==> config.mk <==
export PLATFORM = ihp-sg13g2
export DESIGN_NAME = riscv_mtimer_ctrl
export DESIGN_NICKNAME = d
export VERILOG_FILES = /design/src/rtl/riscv_mtimer_pkg.sv /design/src/rtl/riscv_prescaler.sv /design/src/rtl/riscv_mtimer_ctrl.sv
export SDC_FILE = /design/constraint.sdc
export NUM_CORES = 1
export LEC_CHECK = 0
export ABC_AREA = 1
export BUFFER_PORTS_ARGS = -buffer_cell sg13g2_buf_2
export CELL_PAD_IN_SITES_DETAIL_PLACEMENT = 1
export CELL_PAD_IN_SITES_GLOBAL_PLACEMENT = 1
export CORE_AREA = 20 20 213 216
export CTS_BUF_LIST = sg13g2_buf_16
export DETAILED_ROUTE_END_ITERATION = 8
export DIE_AREA = 0 0 233 236
export MAX_ROUTING_LAYER = Metal4
export PLACE_DENSITY = 0.71
export SETUP_SLACK_MARGIN = 0.2
export SYNTH_ARGS = -nofsm -noshare
export SYNTH_HDL_FRONTEND = slang
export SYNTH_SLANG_ARGS = --single-unit
==> constraint.sdc <==
create_clock -name clk -period 2.6 [get_ports clk]
set_clock_uncertainty 0.15 [all_clocks]
set_input_delay 0.39 -clock clk [delete_from_list [all_inputs] [get_ports clk]]
set_output_delay 0.39 -clock clk [all_outputs]
set_load 0.02 [all_outputs]
==> src/rtl/riscv_mtimer_pkg.sv <==
// riscv_mtimer_pkg: register map, CTRL bit positions and CTRL layout for the machine timer.
// Revision: 1.0
`default_nettype none

package riscv_mtimer_pkg;

    localparam logic [4:0] ADDR_CTRL        = 5'h00;
    localparam logic [4:0] ADDR_PRESCALE    = 5'h04;
    localparam logic [4:0] ADDR_MTIMECMP_LO = 5'h08;
    localparam logic [4:0] ADDR_MTIMECMP_HI = 5'h0C;
    localparam logic [4:0] ADDR_MTIME_LO    = 5'h10;
    localparam logic [4:0] ADDR_MTIME_HI    = 5'h14;

    localparam int CTRL_TICK_EN_BIT = 0;
    localparam int CTRL_IRQ_EN_BIT  = 1;

    typedef struct packed {
        logic irq_en;
        logic tick_en;
    } ctrl_t;

endpackage

`default_nettype wire

==> src/rtl/riscv_prescaler.sv <==
// riscv_prescaler: programmable divider producing a registered one-cycle tick every divider+1 cycles.
// Revision: 1.0
`default_nettype none

module riscv_prescaler #(
    parameter int PRESCALE_WIDTH = 16
) (
    input  logic                      clk,
    input  logic                      reset_n,
    input  logic                      enable,
    input  logic [PRESCALE_WIDTH-1:0] divider,
    input  logic                      clear,
    output logic                      tick
);

    logic [PRESCALE_WIDTH-1:0] count;

    // clear wins over a terminal count so a divider change never emits a stray tick
    always_ff @(posedge clk or negedge reset_n) begin
        if (!reset_n) begin
            count <= '0;
            tick  <= 1'b0;
        end else if (!enable || clear) begin
            count <= '0;
            tick  <= 1'b0;
        end else if (count == divider) begin
            count <= '0;
            tick  <= 1'b1;
        end else begin
            count <= count + 1'b1;
            tick  <= 1'b0;
        end
    end

endmodule

`default_nettype wire

==> src/rtl/riscv_mtimer_ctrl.sv <==
// riscv_mtimer_ctrl: mtime prescaler, mtimecmp compare and 32-bit register port.
// Optional RISCV_MTIMER_SNAPSHOT_EN: MTIME_LO reads latch upper bits for tear-free MTIME_HI. Revision: 1.0
`default_nettype none

module riscv_mtimer_ctrl
    import riscv_mtimer_pkg::*;
#(
    parameter int COUNTER_WIDTH  = 64,
    parameter int PRESCALE_WIDTH = 16
) (
    input  logic                     clk,
    input  logic                     reset_n,
    input  logic [COUNTER_WIDTH-1:0] mtime_i,
    output logic                     tick_o,
    input  logic                     reg_valid,
    output logic                     reg_ready,
    input  logic                     reg_write,
    input  logic [4:0]               reg_addr,
    input  logic [31:0]              reg_wdata,
    output logic                     reg_rvalid,
    output logic [31:0]              reg_rdata,
    output logic                     timer_irq
);

    ctrl_t                     ctrl;
    logic [PRESCALE_WIDTH-1:0] prescale;
    logic [COUNTER_WIDTH-1:0]  mtimecmp;
    logic [63:0]               mtime_ext;
    logic [63:0]               cmp_ext;
    logic [63:0]               cmp_next;
    logic [4:0]                word_addr;
    logic                      accept;
    logic                      wr_en;
    logic                      rd_en;
    logic                      prescale_clear;
    logic [31:0]               rd_value;
    logic                      unused_addr_bits;
`ifdef RISCV_MTIMER_SNAPSHOT_EN
    logic [31:0]               mtime_shadow;
`endif

    assign reg_ready        = !reg_rvalid;
    assign accept           = reg_valid && reg_ready;
    assign wr_en            = accept && reg_write;
    assign rd_en            = accept && !reg_write;
    assign word_addr        = {reg_addr[4:2], 2'b00};
    assign unused_addr_bits = &{1'b0, reg_addr[1:0]};
    assign mtime_ext        = 64'(mtime_i);
    assign cmp_ext          = 64'(mtimecmp);

    // disabling TICK_EN clears the prescaler at the write edge so no tick escapes afterwards
    assign prescale_clear = wr_en && ((word_addr == ADDR_PRESCALE) ||
                            ((word_addr == ADDR_CTRL) && !reg_wdata[CTRL_TICK_EN_BIT]));

    always_comb begin
        cmp_next = cmp_ext;
        if (word_addr == ADDR_MTIMECMP_LO) cmp_next[31:0]  = reg_wdata;
        if (word_addr == ADDR_MTIMECMP_HI) cmp_next[63:32] = reg_wdata;
    end

    always_ff @(posedge clk or negedge reset_n) begin
        if (!reset_n) begin
            ctrl     <= '0;
            prescale <= '0;
            mtimecmp <= '1;
        end else if (wr_en) begin
            case (word_addr)
                ADDR_CTRL: begin
                    ctrl.tick_en <= reg_wdata[CTRL_TICK_EN_BIT];
                    ctrl.irq_en  <= reg_wdata[CTRL_IRQ_EN_BIT];
                end
                ADDR_PRESCALE:    prescale <= reg_wdata[PRESCALE_WIDTH-1:0];
                ADDR_MTIMECMP_LO,
                ADDR_MTIMECMP_HI: mtimecmp <= cmp_next[COUNTER_WIDTH-1:0];
                default: ;
            endcase
        end
    end

`ifdef RISCV_MTIMER_SNAPSHOT_EN
    always_ff @(posedge clk or negedge reset_n) begin
        if (!reset_n) begin
            mtime_shadow <= '0;
        end else if (rd_en && (word_addr == ADDR_MTIME_LO)) begin
            mtime_shadow <= mtime_ext[63:32];
        end
    end
`endif

    always_comb begin
        rd_value = '0;
        case (word_addr)
            ADDR_CTRL: begin
                rd_value[CTRL_TICK_EN_BIT] = ctrl.tick_en;
                rd_value[CTRL_IRQ_EN_BIT]  = ctrl.irq_en;
            end
            ADDR_PRESCALE:    rd_value = 32'(prescale);
            ADDR_MTIMECMP_LO: rd_value = cmp_ext[31:0];
            ADDR_MTIMECMP_HI: rd_value = cmp_ext[63:32];
            ADDR_MTIME_LO:    rd_value = mtime_ext[31:0];
`ifdef RISCV_MTIMER_SNAPSHOT_EN
            ADDR_MTIME_HI:    rd_value = mtime_shadow;
`else
            ADDR_MTIME_HI:    rd_value = mtime_ext[63:32];
`endif
            default:          rd_value = '0;
        endcase
    end

    always_ff @(posedge clk or negedge reset_n) begin
        if (!reset_n) begin
            reg_rvalid <= 1'b0;
            reg_rdata  <= '0;
            timer_irq  <= 1'b0;
        end else begin
            reg_rvalid <= rd_en;
            reg_rdata  <= rd_en ? rd_value : 32'h0;
            timer_irq  <= ctrl.irq_en && (mtime_i >= mtimecmp);
        end
    end

    riscv_prescaler #(
        .PRESCALE_WIDTH (PRESCALE_WIDTH)
    ) u_prescaler (
        .clk     (clk),
        .reset_n (reset_n),
        .enable  (ctrl.tick_en),
        .divider (prescale),
        .clear   (prescale_clear),
        .tick    (tick_o)
    );

endmodule

`default_nettype wire
* Word level (Yosys, flattened, before mapping)
Index checks and enable logic that the tools add are counted.
Storage, ports and cells: flip-flop bits (word level) 133, input bits 105
Cells by class: add/sub/neg operators 1, magnitude comparators 1, equal/unequal tests 6, multiplexer cells 7, reduce and logical (&&, ||, !) cells 18
Operators by type and width (count):
- 30-bit one-hot mux with 5 select lines | 1
- 64-bit >= comparator | 1
- 16-bit two-way mux | 2
- 32-bit two-way mux | 1
- 16-bit by 1-bit adder with 16-bit output, second input constant | 1
- 16-bit == test | 1
- 2-bit one-hot mux with 6 select lines | 1
- 3-bit by 2-bit == test with 1-bit output, second input constant | 2
- 3-bit == test, second input constant | 2
- 1-bit logical AND | 6
- 3-bit AND reduction | 2
- 5-bit logical NOT | 1
- 1-bit logical NOT | 4
- 2-bit AND reduction | 2
- 3-bit by 1-bit == test with 1-bit output, second input constant | 1
- 1-bit logical OR | 2
- 1-bit two-way mux | 2
- 2-bit OR reduction | 1

* Depth between registers and ports, before layout
Gate-level depths: netlist of run 1.
depth in word-level cells 6, mapped depth 17, gate-level depth less buffers 17

* By module
Synthesis of run 1 repeated with hierarchy kept, for this count alone.
Second synthesis, totals: cells, all modules 876, area, all modules 13081.4 um2
Modules (own cells, without submodules):
- riscv_mtimer_ctrl | times used 1, cells an instance 768, area each 11399.4 um2, seq. area each 5682.7 um2
- riscv_prescaler | times used 1, cells an instance 108, area each 1681.9 um2, seq. area each 832.8 um2

* Worst setup path before layout of run 1
Ideal clock, no wire load.
path kind reg2reg, start point register u_prescaler.count[0], end point register u_prescaler.count[15], arrival 1.225 ns, required time 2.325 ns, slack 1.099 ns, cell stages (with the launch flop) 17, path buffers 0, period minus slack after synthesis 1.501 ns, cell sequence dfrbpq_1 nand2_2 nor3_2 nand2_2 nor2_2 nand2_2 nor2b_2 nand2_2 nor2_2 nand2_2 nor2b_2 nand2_2 nor2b_2 nand2_2 inv_2 nor2_2 nor3_2
On the way: word-level cells in the longest chain between the ends 3, elaborated cells between the ends (all ways) 4, classes of those cells add/sub (1); eq/ne (1); mux (2)
Ends and longest elaborated chain:
- start, declared | RTL line riscv_prescaler.sv:16 | logic [PRESCALE_WIDTH-1:0] count;
- start signal, assigned | RTL line riscv_prescaler.sv:30 | count <= count + 1'b1;
- 16-bit by 1-bit adder with 16-bit output / 16-bit == test (equally long branches) | RTL line riscv_prescaler.sv:30, riscv_prescaler.sv:26
- 16-bit two-way mux * | RTL line riscv_prescaler.sv:26 | end else if (count == divider) begin
- 16-bit two-way mux * | RTL line riscv_prescaler.sv:23 | end else if (!enable || clear) begin
Mark *: on every way between the ends. The rest lies on a longest branch, timed or not. A chain may end at the register's enable or synchronous reset.

* Worst setup path after layout of run 1
start point register mtimecmp[46], in the netlist cmp_ext[46], end point register timer_irq
On the way: word-level cells in the longest chain between the ends 2
Ends and longest elaborated chain:
- start, declared | RTL line riscv_mtimer_ctrl.sv:27 | logic [COUNTER_WIDTH-1:0] mtimecmp;
- start signal, assigned | RTL line riscv_mtimer_ctrl.sv:74 | ADDR_MTIMECMP_HI: mtimecmp <= cmp_next[COUNTER_WIDTH-1:0];
- 64-bit >= comparator | RTL line riscv_mtimer_ctrl.sv:118 | timer_irq <= ctrl.irq_en && (mtime_i >= mtimecmp);
- 1-bit logical AND | RTL line riscv_mtimer_ctrl.sv:118
- end signal, assigned | RTL line riscv_mtimer_ctrl.sv:118
- end, declared | RTL line riscv_mtimer_ctrl.sv:22 | output logic timer_irq
No other way between the ends.

==> impl_metrics.tcl, run 1 <==
set metrics [dict create \
    wl_um 35600 \
    cts_tree "done" \
    overflow 0 \
    endpoint_kind "flop" \
    track_usage_pct 11.9 \
    combPwrFrac_pct 10.2 \
    n_antenna_cell 0 \
    r2r_end "timer_irq" \
    cts_max_level 5 \
    seqPwrFrac_pct 43.1 \
    period_share_pct 70.9 \
    cp.required_ns 2.60 \
    status "finished, violations left" \
    clockBufferDepth 3 \
    coreArea_um2 37100 \
    rr_worst_depth 9 \
    critical-path-slowest-cell "nor4_1" \
    netlist_top_cells_area "dfrbpq_1 51%, nand2_1 8.3%, o21ai_1 7.5%" \
    wire_per_inst_um 32.2 \
    fin_util_pct 44.9 \
    crit_family "simple AND/OR/NAND/NOR gates" \
    rsz0062_at_grt "no" \
    cts_setup_buffers 0 \
    dieArea_um2 55000 \
    switchingPower_uw 1600 \
    power_switching_share_pct 20.3 \
    synth.cell_area_um2 12800 \
    finalHoldViolCount 0 \
    post_cts_resized 0 \
    drt-vias-per-instance 6.27 \
    period_needed_ns 1.84 \
    postCtsHoldBufs 0 \
    timing.slew.headroom_pct 83.3 \
    yosysTopAreaCellShare_pct 51.0 \
    clk_latency_ns 0.29 \
    r2r_setup_slack_ns 0.76 \
    setup_tns_ns 0 \
    syn-mean-instance-area_um2 14.7 \
    hp-start "reg_wdata[26]" \
    finalMaxSlewViolations 0 \
    detailed_place_hpwl_um 27600 \
    route.detailed.drc 0 \
    port_buffers 138 \
    finalSetupViolCount 0 \
    cp-startpoint "cmp_ext[46]" \
    postRouteAntennaNets 0 \
    drtIter0Drc 394 \
    area_delta_synth_final_pct 30.2 \
    leakagePower_uw 1.29 \
    tap-cell-count 0 \
    gp_congestion 0.628 \
    cts_buffers 49 \
    syn_inst 872 \
    ios 141 \
    cts-root-buf "buf_16" \
    ys_types 28 \
    cp.depth 9 \
    synth_top_area_cell "dfrbpq_1" \
    cp-start-kind "flop" \
    clkPwrFrac_pct 46.6 \
    ys_top_cells_by_count "147 x nand2_1, 133 x dfrbpq_1, 128 x inv_1" \
    fin_cells 1108 \
    worst-setup-path-type "reg -> reg" \
    dp_cells 1054 \
    num-nets-final 1210 \
    ys_ff_latch 133 \
    grt_pass1_vias 7399 \
    min-delay-path-class "in -> reg" \
    max_stage_delay_ns 0.37 \
    antenna_found_initial 0 \
    worstMarginPinSlew_ns 0.418 \
    synth.most_common_cell "nand2_1" \
    yosysSeqAreaShare_pct 51.0 \
    synth_ff_type "dfrbpq_1" \
    cts_sinks 133 \
    rows 51 \
    drive_gt1_share_pct 19.3 \
    grt_max_degree 17 \
    ir_drop_mv 5.83 \
    crit_chain "nand2_1 > inv_1 > nor4_1 > nand3b_1 > nor4_1 > nand4_1 > nor2_1 > nand2_1 > a21oi_1" \
    p_per_area_nw_per_um2 472 \
    violations "max-fanout violations" \
    grt_first_pass_wirelength_um 53300 \
    drv_cap 0 \
    r2r_start "cmp_ext[46]" \
    fp.dieW_um 233 \
    vias 6945 \
    firstDrtPassIters 5 \
    dieHeight_um 236 \
    drv_fanout 1 \
    max_freq_mhz 543 \
    critPathBufInv 1 \
    power.internal_uw 6260 \
    cp.arrival_ns 1.84 \
    crit_path_max_fanout 4 \
    synth_nets 977 \
    clkTransAtPathRegs_ns 0.02 \
    ys_warn_count 1 \
    initial_core_util_pct 34.4 \
    endpoint "timer_irq" \
]
[state kept, by name (all words and copies together) (netlist names)]
register / flops
cmp_ext: 64
reg_rdata: 32
prescale: 16
u_prescaler.count: 16
ctrl: 2
reg_rvalid: 1
timer_irq: 1
u_prescaler.tick: 1
[kinds of logic (layout without fill, tap and decap cells)]
family,Yosys count,count (layout),share of synthesized area (%)
muxes,13,13,1.85
AOI/OAI and AO/OA,232,232,18.0
DFF,133,133,51.0
and+or+nand+nor,318,318,20.2
buffers and inverters,162,398,7.38
xor gates and xnor gates,14,14,1.59
[cell usage in the layout, fill, tap and decap left out, types with 3 or more instances in the layout]
master	synthesis	layout
a22oi_1	67	67
nor2_1	73	73
nor2b_1	5	5
buf_2	0	144
buf_1	32	67
a21oi_1	45	45
xor2_1	10	10
nor3_2	3	3
o21ai_1	106	106
a221oi_1	13	13
buf_16	0	49
xnor2_1	4	4
nand2_2	7	7
nand2_1	147	147
nand3b_1	4	4
and2_1	10	10
nor2_2	3	3
dfrbpq_1	133	133
mux2_1	13	13
nand2b_1	12	12
nor3_1	29	29
nor2b_2	3	3
nor4_1	8	8
nand4_1	7	7
nand3_1	5	5
inv_1	128	133
[layer usage]
metal	global-route usage, %	wire length [µm]
Metal5	-	0
Metal4	0.241	864
Metal3	12.9	15000
Metal2	22.2	19800
[how the worst min path moves through the flow]
stage,endpoint,cells past startpoint
6_report,cmp_ext[58],2
5_1_grt,cmp_ext[58],2
4_1_cts,cmp_ext[58],2
3_5_place_dp,cmp_ext[16],2
3_3_place_gp,cmp_ext[4],2
2_1_floorplan,timer_irq,2
[cell type report]
class	count	area, µm²
fill	2608	20500
sequential	133	6520
multi-input combinational	577	5320
clock buffer	49	2220
timing repair buffer	214	1850
inverter	130	711
clock inverter	5	27.2
[power groups by stage]
| stage | sequential [µW] | clock, µW | combinational, µW |
|---|---|---|---|
| 5_1_grt | 3420 | 3790 | 901 |
| 3_5_place_dp | 3400 | 0 | 787 |
| 2_1_floorplan | 3350 | 0 | 494 |
| 4_1_cts | 3390 | 3680 | 802 |
| 3_3_place_gp | 3390 | 0 | 757 |
| 6_report | 3390 | 3660 | 804 |
[through the flow]
stage	hold slack, ns	worst slack, ns	cell area, µm²	total power [µW]
2_1_floorplan	0.106	1.10	12800	3850
3_3_place_gp	0.128	0.560	14400	4150
3_5_place_dp	0.132	0.552	14400	4190
4_1_cts	0.0594	0.797	16600	7860
5_1_grt	0.0524	0.632	16600	8110
6_report	0.104	0.758	16600	7850
No activity file was read; power rests on OpenSTA's default activity.
==> run 2: changes to the inputs <==
clock period = 1.7 ns   (was 2.6 ns; I/O delays follow)
==> impl_metrics.tcl, run 2 (synthesis results as in run 1) <==
set metrics [dict create \
    fill_cells 2573 \
    top_usage_layer "Metal2" \
    drive_gt1_share_pct 23.8 \
    rsz0062_at_grt "yes" \
    rows 51 \
    worst-setup-path-type "reg -> reg" \
    timing.slew.headroom_pct 89.9 \
    metal2_usage_pct 23.2 \
    clk_latency_ns 0.29 \
    wl_metal3_um 15200 \
    r2r_setup_slack_ns 0.04 \
    grt_max_degree 17 \
    power.internal_uw 9690 \
    hold_end "cmp_ext[44]" \
    wl_metal4_um 1510 \
    p_per_area_nw_per_um2 680 \
    clkPwrFrac_pct 45.9 \
    cts_tree "done" \
    hold_path_depth 2 \
    gp_congestion 0.634 \
    postRouteAntennaNets 0 \
    hp-start "reg_wdata[12]" \
    period_needed_ns 1.66 \
    grt_first_pass_wirelength_um 54900 \
    vias 7354 \
    power_switching_share_pct 20.5 \
    num-nets-final 1308 \
    firstDrtPassIters 5 \
    dieArea_um2 55000 \
    largest_register_ffs 64 \
    report.power.total_uw 12200 \
    gr-usage-metal3_pct 12.9 \
    status "finished, violations left" \
    finalSetupViolCount 0 \
    port_buffers 138 \
    r2r_end "u_prescaler.count[6]" \
    finalHoldViolCount 0 \
    cp-start-kind "flop" \
    drt-vias-per-instance 6.10 \
    final_common_cell "buf_2" \
    metal4_usage_pct 0.217 \
    cp.arrival_ns 1.67 \
    layout_common_cells "164 x buf_2, 139 x nand2_1, 126 x inv_1" \
    max_freq_mhz 602 \
    ios 141 \
    antenna_found_initial 0 \
    area_delta_synth_final_pct 40.4 \
    worstMarginPinSlew_ns 0.253 \
    n_antenna_cell 0 \
    fp.dieW_um 233 \
    crit_path_max_fanout 2 \
    r2r_start "u_prescaler.count[0]" \
    clkTransAtPathRegs_ns 0.02 \
    violations "max-fanout violations" \
    switchingPower_uw 2500 \
    hold_slack_ns 0.0299 \
    cp.required_ns 1.71 \
    multiInputGateArea_um2 5480 \
    leakagePower_uw 1.21 \
    initial_core_util_pct 34.4 \
    drv_fanout 1 \
    fin_util_pct 48.4 \
    seqPwrFrac_pct 42.6 \
    grt_pass1_vias 7560 \
    fin_cells 1206 \
    overflow 0 \
    tap-cell-count 0 \
    endpoint_kind "flop" \
    drtIter0Drc 471 \
    finalMaxSlewViolations 0 \
    cts_sinks 133 \
    dp_cells 1062 \
    period_share_pct 97.8 \
    clockBufferDepth 3 \
    drv_cap 0 \
    rr_worst_depth 15 \
    coreArea_um2 37100 \
    route.detailed.drc 0 \
    cts_buffers 49 \
    track_usage_pct 12.2 \
    cts-root-buf "buf_16" \
    cts_max_level 5 \
    wirelength_metal2_um 20800 \
    wire_per_inst_um 31.1 \
    wl_um 37500 \
    dieHeight_um 236 \
    regArea_um2 6540 \
    ir_drop_mv 11.5 \
    detailed_place_hpwl_um 28100 \
    combPwrFrac_pct 11.5 \
    min-delay-path-class "in -> reg" \
]
## run 2: cell types whose count changed in the layout (fill, tap and decap cells not counted), moves of 8 or more
cell	before	now
dfrbpq_1	133	121
dlygate4sd3_1	0	31
nand2_2	7	15
dfrbpq_2	0	12
nand2_1	147	139
buf_2	144	164
buf_1	67	108
## run 2: routing by layer
metal / part of all wire, % / vias to the layer above
Metal2: 55 / 3470
Metal1: - / 3697
Metal5: 0 / -
Metal4: 4.0 / 0
Metal3: 41 / 187
## run 2: stage by stage
step                      cell area [µm²]  setup WS, ns  TNS, ns
final                               17900        0.0375        0
after global routing                17900       0.00851        0
after CTS                           17600         0.143        0
after detailed placement            14500       -0.0813  -0.0813
after global placement              14500       0.00542        0
after floorplan                     12800         0.199        0
## run 2: cell type report
| cell class | instances | area share [%] |
|---|---|---|
| Sequential cell | 133 | 36.4 |
| Timing Repair Buffer | 312 | 16.4 |
| Inverter | 130 | 4.07 |
| Multi-Input combinational cell | 577 | 30.5 |
| Clock buffer | 49 | 12.4 |
| Clock inverter | 5 | 0.152 |
## run 2: worst max-delay path by stage
| stage | start | endpoint | depth (start not counted) |
|---|---|---|---|
| 2_1_floorplan | u_prescaler.count[0] | u_prescaler.count[15] | 16 |
| 3_3_place_gp | mtime_i[46] | timer_irq | 10 |
| 3_5_place_dp | mtime_i[63] | timer_irq | 10 |
| 4_1_cts | cmp_ext[62] | timer_irq | 10 |
| 5_1_grt | u_prescaler.count[2] | u_prescaler.count[6] | 15 |
| 6_report | u_prescaler.count[0] | u_prescaler.count[6] | 15 |
## run 2: what timing repair did
action / in CTS / in global routing
resized for setup: 14 / 45
endpoints found under the setup margin: 4 / 20
endpoints found under the hold margin: 62 / 0
hold buffers: 31 / 0
setup buffers: 34 / 25
pin swaps: 10 / 22
## run 2: critical path: stages (launching register included)
cell and delay (ns):
dfrbpq_2 0.19, nand2_2 0.06, nor3_2 0.11, nand2_2 0.09, nor2_2 0.08, buf_1 0.08
buf_1 0.08, buf_1 0.08, buf_1 0.08, buf_2 0.08, buf_1 0.07, buf_1 0.07
buf_2 0.08, buf_2 0.08, nor2_1 0.04, nor3_2 0.09
## run 2: power groups by stage
stage	Combinational (µW)	Clock, µW	Sequential, µW
global placement	1170	0	5190
CTS	1310	5620	5180
floorplan	755	0	5130
finish	1410	5590	5200
detailed placement	1220	0	5200
global route	1570	5770	5250
==> run 3: changes to the inputs <==
PLACE_DENSITY = 0.73   (was 0.71)
clock period = 1.5 ns   (was 1.7 ns; I/O delays follow)
==> impl_metrics.tcl, run 3 (synthesis results as in run 1) <==
set metrics [dict create \
    dieArea_um2 55000 \
    crit_chain "nand2_2 > nor3_2 > nand2_2 > nor2_2 > nand2_2 > nor2b_2 > nand2_2 > nor2_2 > nand2_2 > buf_1 > buf_1 > buf_1 > buf_1 > inv_2 > nor2_2 > nor3_2" \
    violations "max-fanout violations, negative setup slack" \
    max_stage_delay_ns 0.18 \
    antenna_found_initial 0 \
    firstDrtPassIters 4 \
    timing.slew.headroom_pct 89.2 \
    status "finished, violations left" \
    wl_um 38500 \
    crit_family "simple AND/OR/NAND/NOR gates" \
    final_common_cell "buf_2" \
    tap-cell-count 0 \
    endpoint_kind "flop" \
    fin_ws_ns -0.172 \
    leakagePower_uw 1.18 \
    r2r_start "u_prescaler.count[0]" \
    p_per_area_nw_per_um2 751 \
    drtIter0Drc 385 \
    hold_slack_ns 0.0276 \
    cts-root-buf "buf_16" \
    fp.dieW_um 233 \
    grt_first_pass_wirelength_um 57000 \
    rsz0062_at_grt "yes" \
    worst-setup-path-type "reg -> reg" \
    endpoint "u_prescaler.count[11]" \
    initial_core_util_pct 34.4 \
    finalMaxSlewViolations 0 \
    dp_cells 1088 \
    clk_latency_ns 0.29 \
    place_ws_ns -0.271 \
    overflow 0 \
    min-delay-path-class "in -> reg" \
    fill_cells 2541 \
    finalSetupViolCount 11 \
    layout_common_cells "186 x buf_2, 142 x nand2_1, 127 x inv_1" \
    cp.required_ns 1.51 \
    area_delta_synth_final_pct 45.0 \
    r2r_end "u_prescaler.count[11]" \
    largest_register_ffs 64 \
    critPathBufInv 5 \
    cts_sinks 133 \
    drv_fanout 1 \
    cts_max_level 5 \
    grt_pass1_vias 7909 \
    r2r_setup_slack_ns -0.17 \
    cp-startpoint "u_prescaler.count[0]" \
    finalHoldViolCount 0 \
    coreArea_um2 37100 \
    drt-vias-per-instance 6.07 \
    cp_common_cell "nand2_2" \
    vias 7555 \
    regArea_um2 6530 \
    rows 51 \
    cts_buffers 49 \
    track_usage_pct 12.6 \
    fin_cells 1245 \
    period_needed_ns 1.67 \
    ios 141 \
    drv_cap 0 \
    period_share_pct 111 \
    drive_gt1_share_pct 26.4 \
    cp-start-kind "flop" \
    critical-path-slowest-cell "dfrbpq_2" \
    clockBufferDepth 3 \
    cp.depth 16 \
    cts_tree "done" \
    gp_congestion 0.627 \
    route.detailed.drc 0 \
    dieHeight_um 236 \
    num-nets-final 1345 \
    worstMarginPinSlew_ns 0.271 \
    wire_per_inst_um 30.9 \
    port_buffers 138 \
    max_freq_mhz 598 \
    crit_path_max_fanout 2 \
    n_antenna_cell 0 \
    grt_max_degree 17 \
    detailed_place_hpwl_um 28200 \
    multiInputGateArea_um2 5530 \
    postRouteAntennaNets 0 \
    clkTransAtPathRegs_ns 0.02 \
    report.power.total_uw 13900 \
    cp.arrival_ns 1.68 \
    rr_worst_depth 16 \
    ir_drop_mv 16.7 \
]
[run 3: cell types whose count changed in the layout (fill, tap and decap cells not counted), moves of 3 or more]
cell           before  now
nor3_2             10   19
dlygate4sd3_1      31   43
nor2_2             10   13
nor3_1             22   13
nand2_1           139  142
nor2_1             66   63
nand2_2            15   12
buf_2             164  186
buf_4               5   15
buf_1             108   99
[run 3: worst register-to-register path, stage delays in order (launching register included)]
cell and delay (ns):
dfrbpq_2 0.18, nand2_2 0.06, nor3_2 0.14, nand2_2 0.10, nor2_2 0.08, nand2_2 0.07
nor2b_2 0.07, nand2_2 0.07, nor2_2 0.08, nand2_2 0.07, buf_1 0.08, buf_1 0.07
buf_1 0.08, buf_1 0.09, inv_2 0.05, nor2_2 0.04, nor3_2 0.07
[run 3: through the flow]
step	setup TNS [ns]	utilization (%)	area, µm²
finish	-1.21	49.9	18500
global route	-2.34	49.9	18500
CTS	-0.0945	49.2	18200
detailed placement	-0.315	39.9	14800
global placement	-0.273	39.9	14800
floorplan	0	-	12800
[run 3: repair_timing]
action / 4_1_cts / 5_1_grt
setup buffers: 46 / 12
setup endpoints to repair: 21 / 71
endpoints found under the hold margin: 84 / 0
gates resized for setup: 33 / 53
pin swaps: 17 / 20
hold buffers: 43 / 0
[run 3: how the worst min path moves through the flow]
stage	startpoint	end	slack [ns]	cells after the start
finish	mtime_i[32]	reg_rdata[0]	0.03	3
global route	mtime_i[32]	reg_rdata[0]	0.02	3
CTS	mtime_i[54]	reg_rdata[22]	0.0006	3
detailed placement	cmp_ext[12]	cmp_ext[12]	0.13	2
global placement	cmp_ext[29]	cmp_ext[29]	0.13	2
floorplan	ctrl[1]	timer_irq	0.11	2
[run 3: layout make-up]
cell class,instances,area share [%]
clock buffer,49,12.0
clock inverter,7,0.206
inverter,130,3.97
multi-input combinational,577,29.9
sequential,133,35.3
timing repair buffer,349,18.7
[run 3: where the power goes]
| group | switching [µW] | internal, µW | total [µW] |
|---|---|---|---|
| sequential | 310 | 5570 | 5880 |
| clock | 1620 | 4740 | 6360 |
| combinational | 953 | 724 | 1680 |
[run 3: routing by layer]
layer / track usage, % / wire, µm / up-vias
Metal1: - / - / 3771
Metal2: 24.0 / 21600 / 3615
Metal3: 13.4 / 15600 / 169
Metal4: 0.0563 / 1300 / 0
Metal5: - / 0 / -
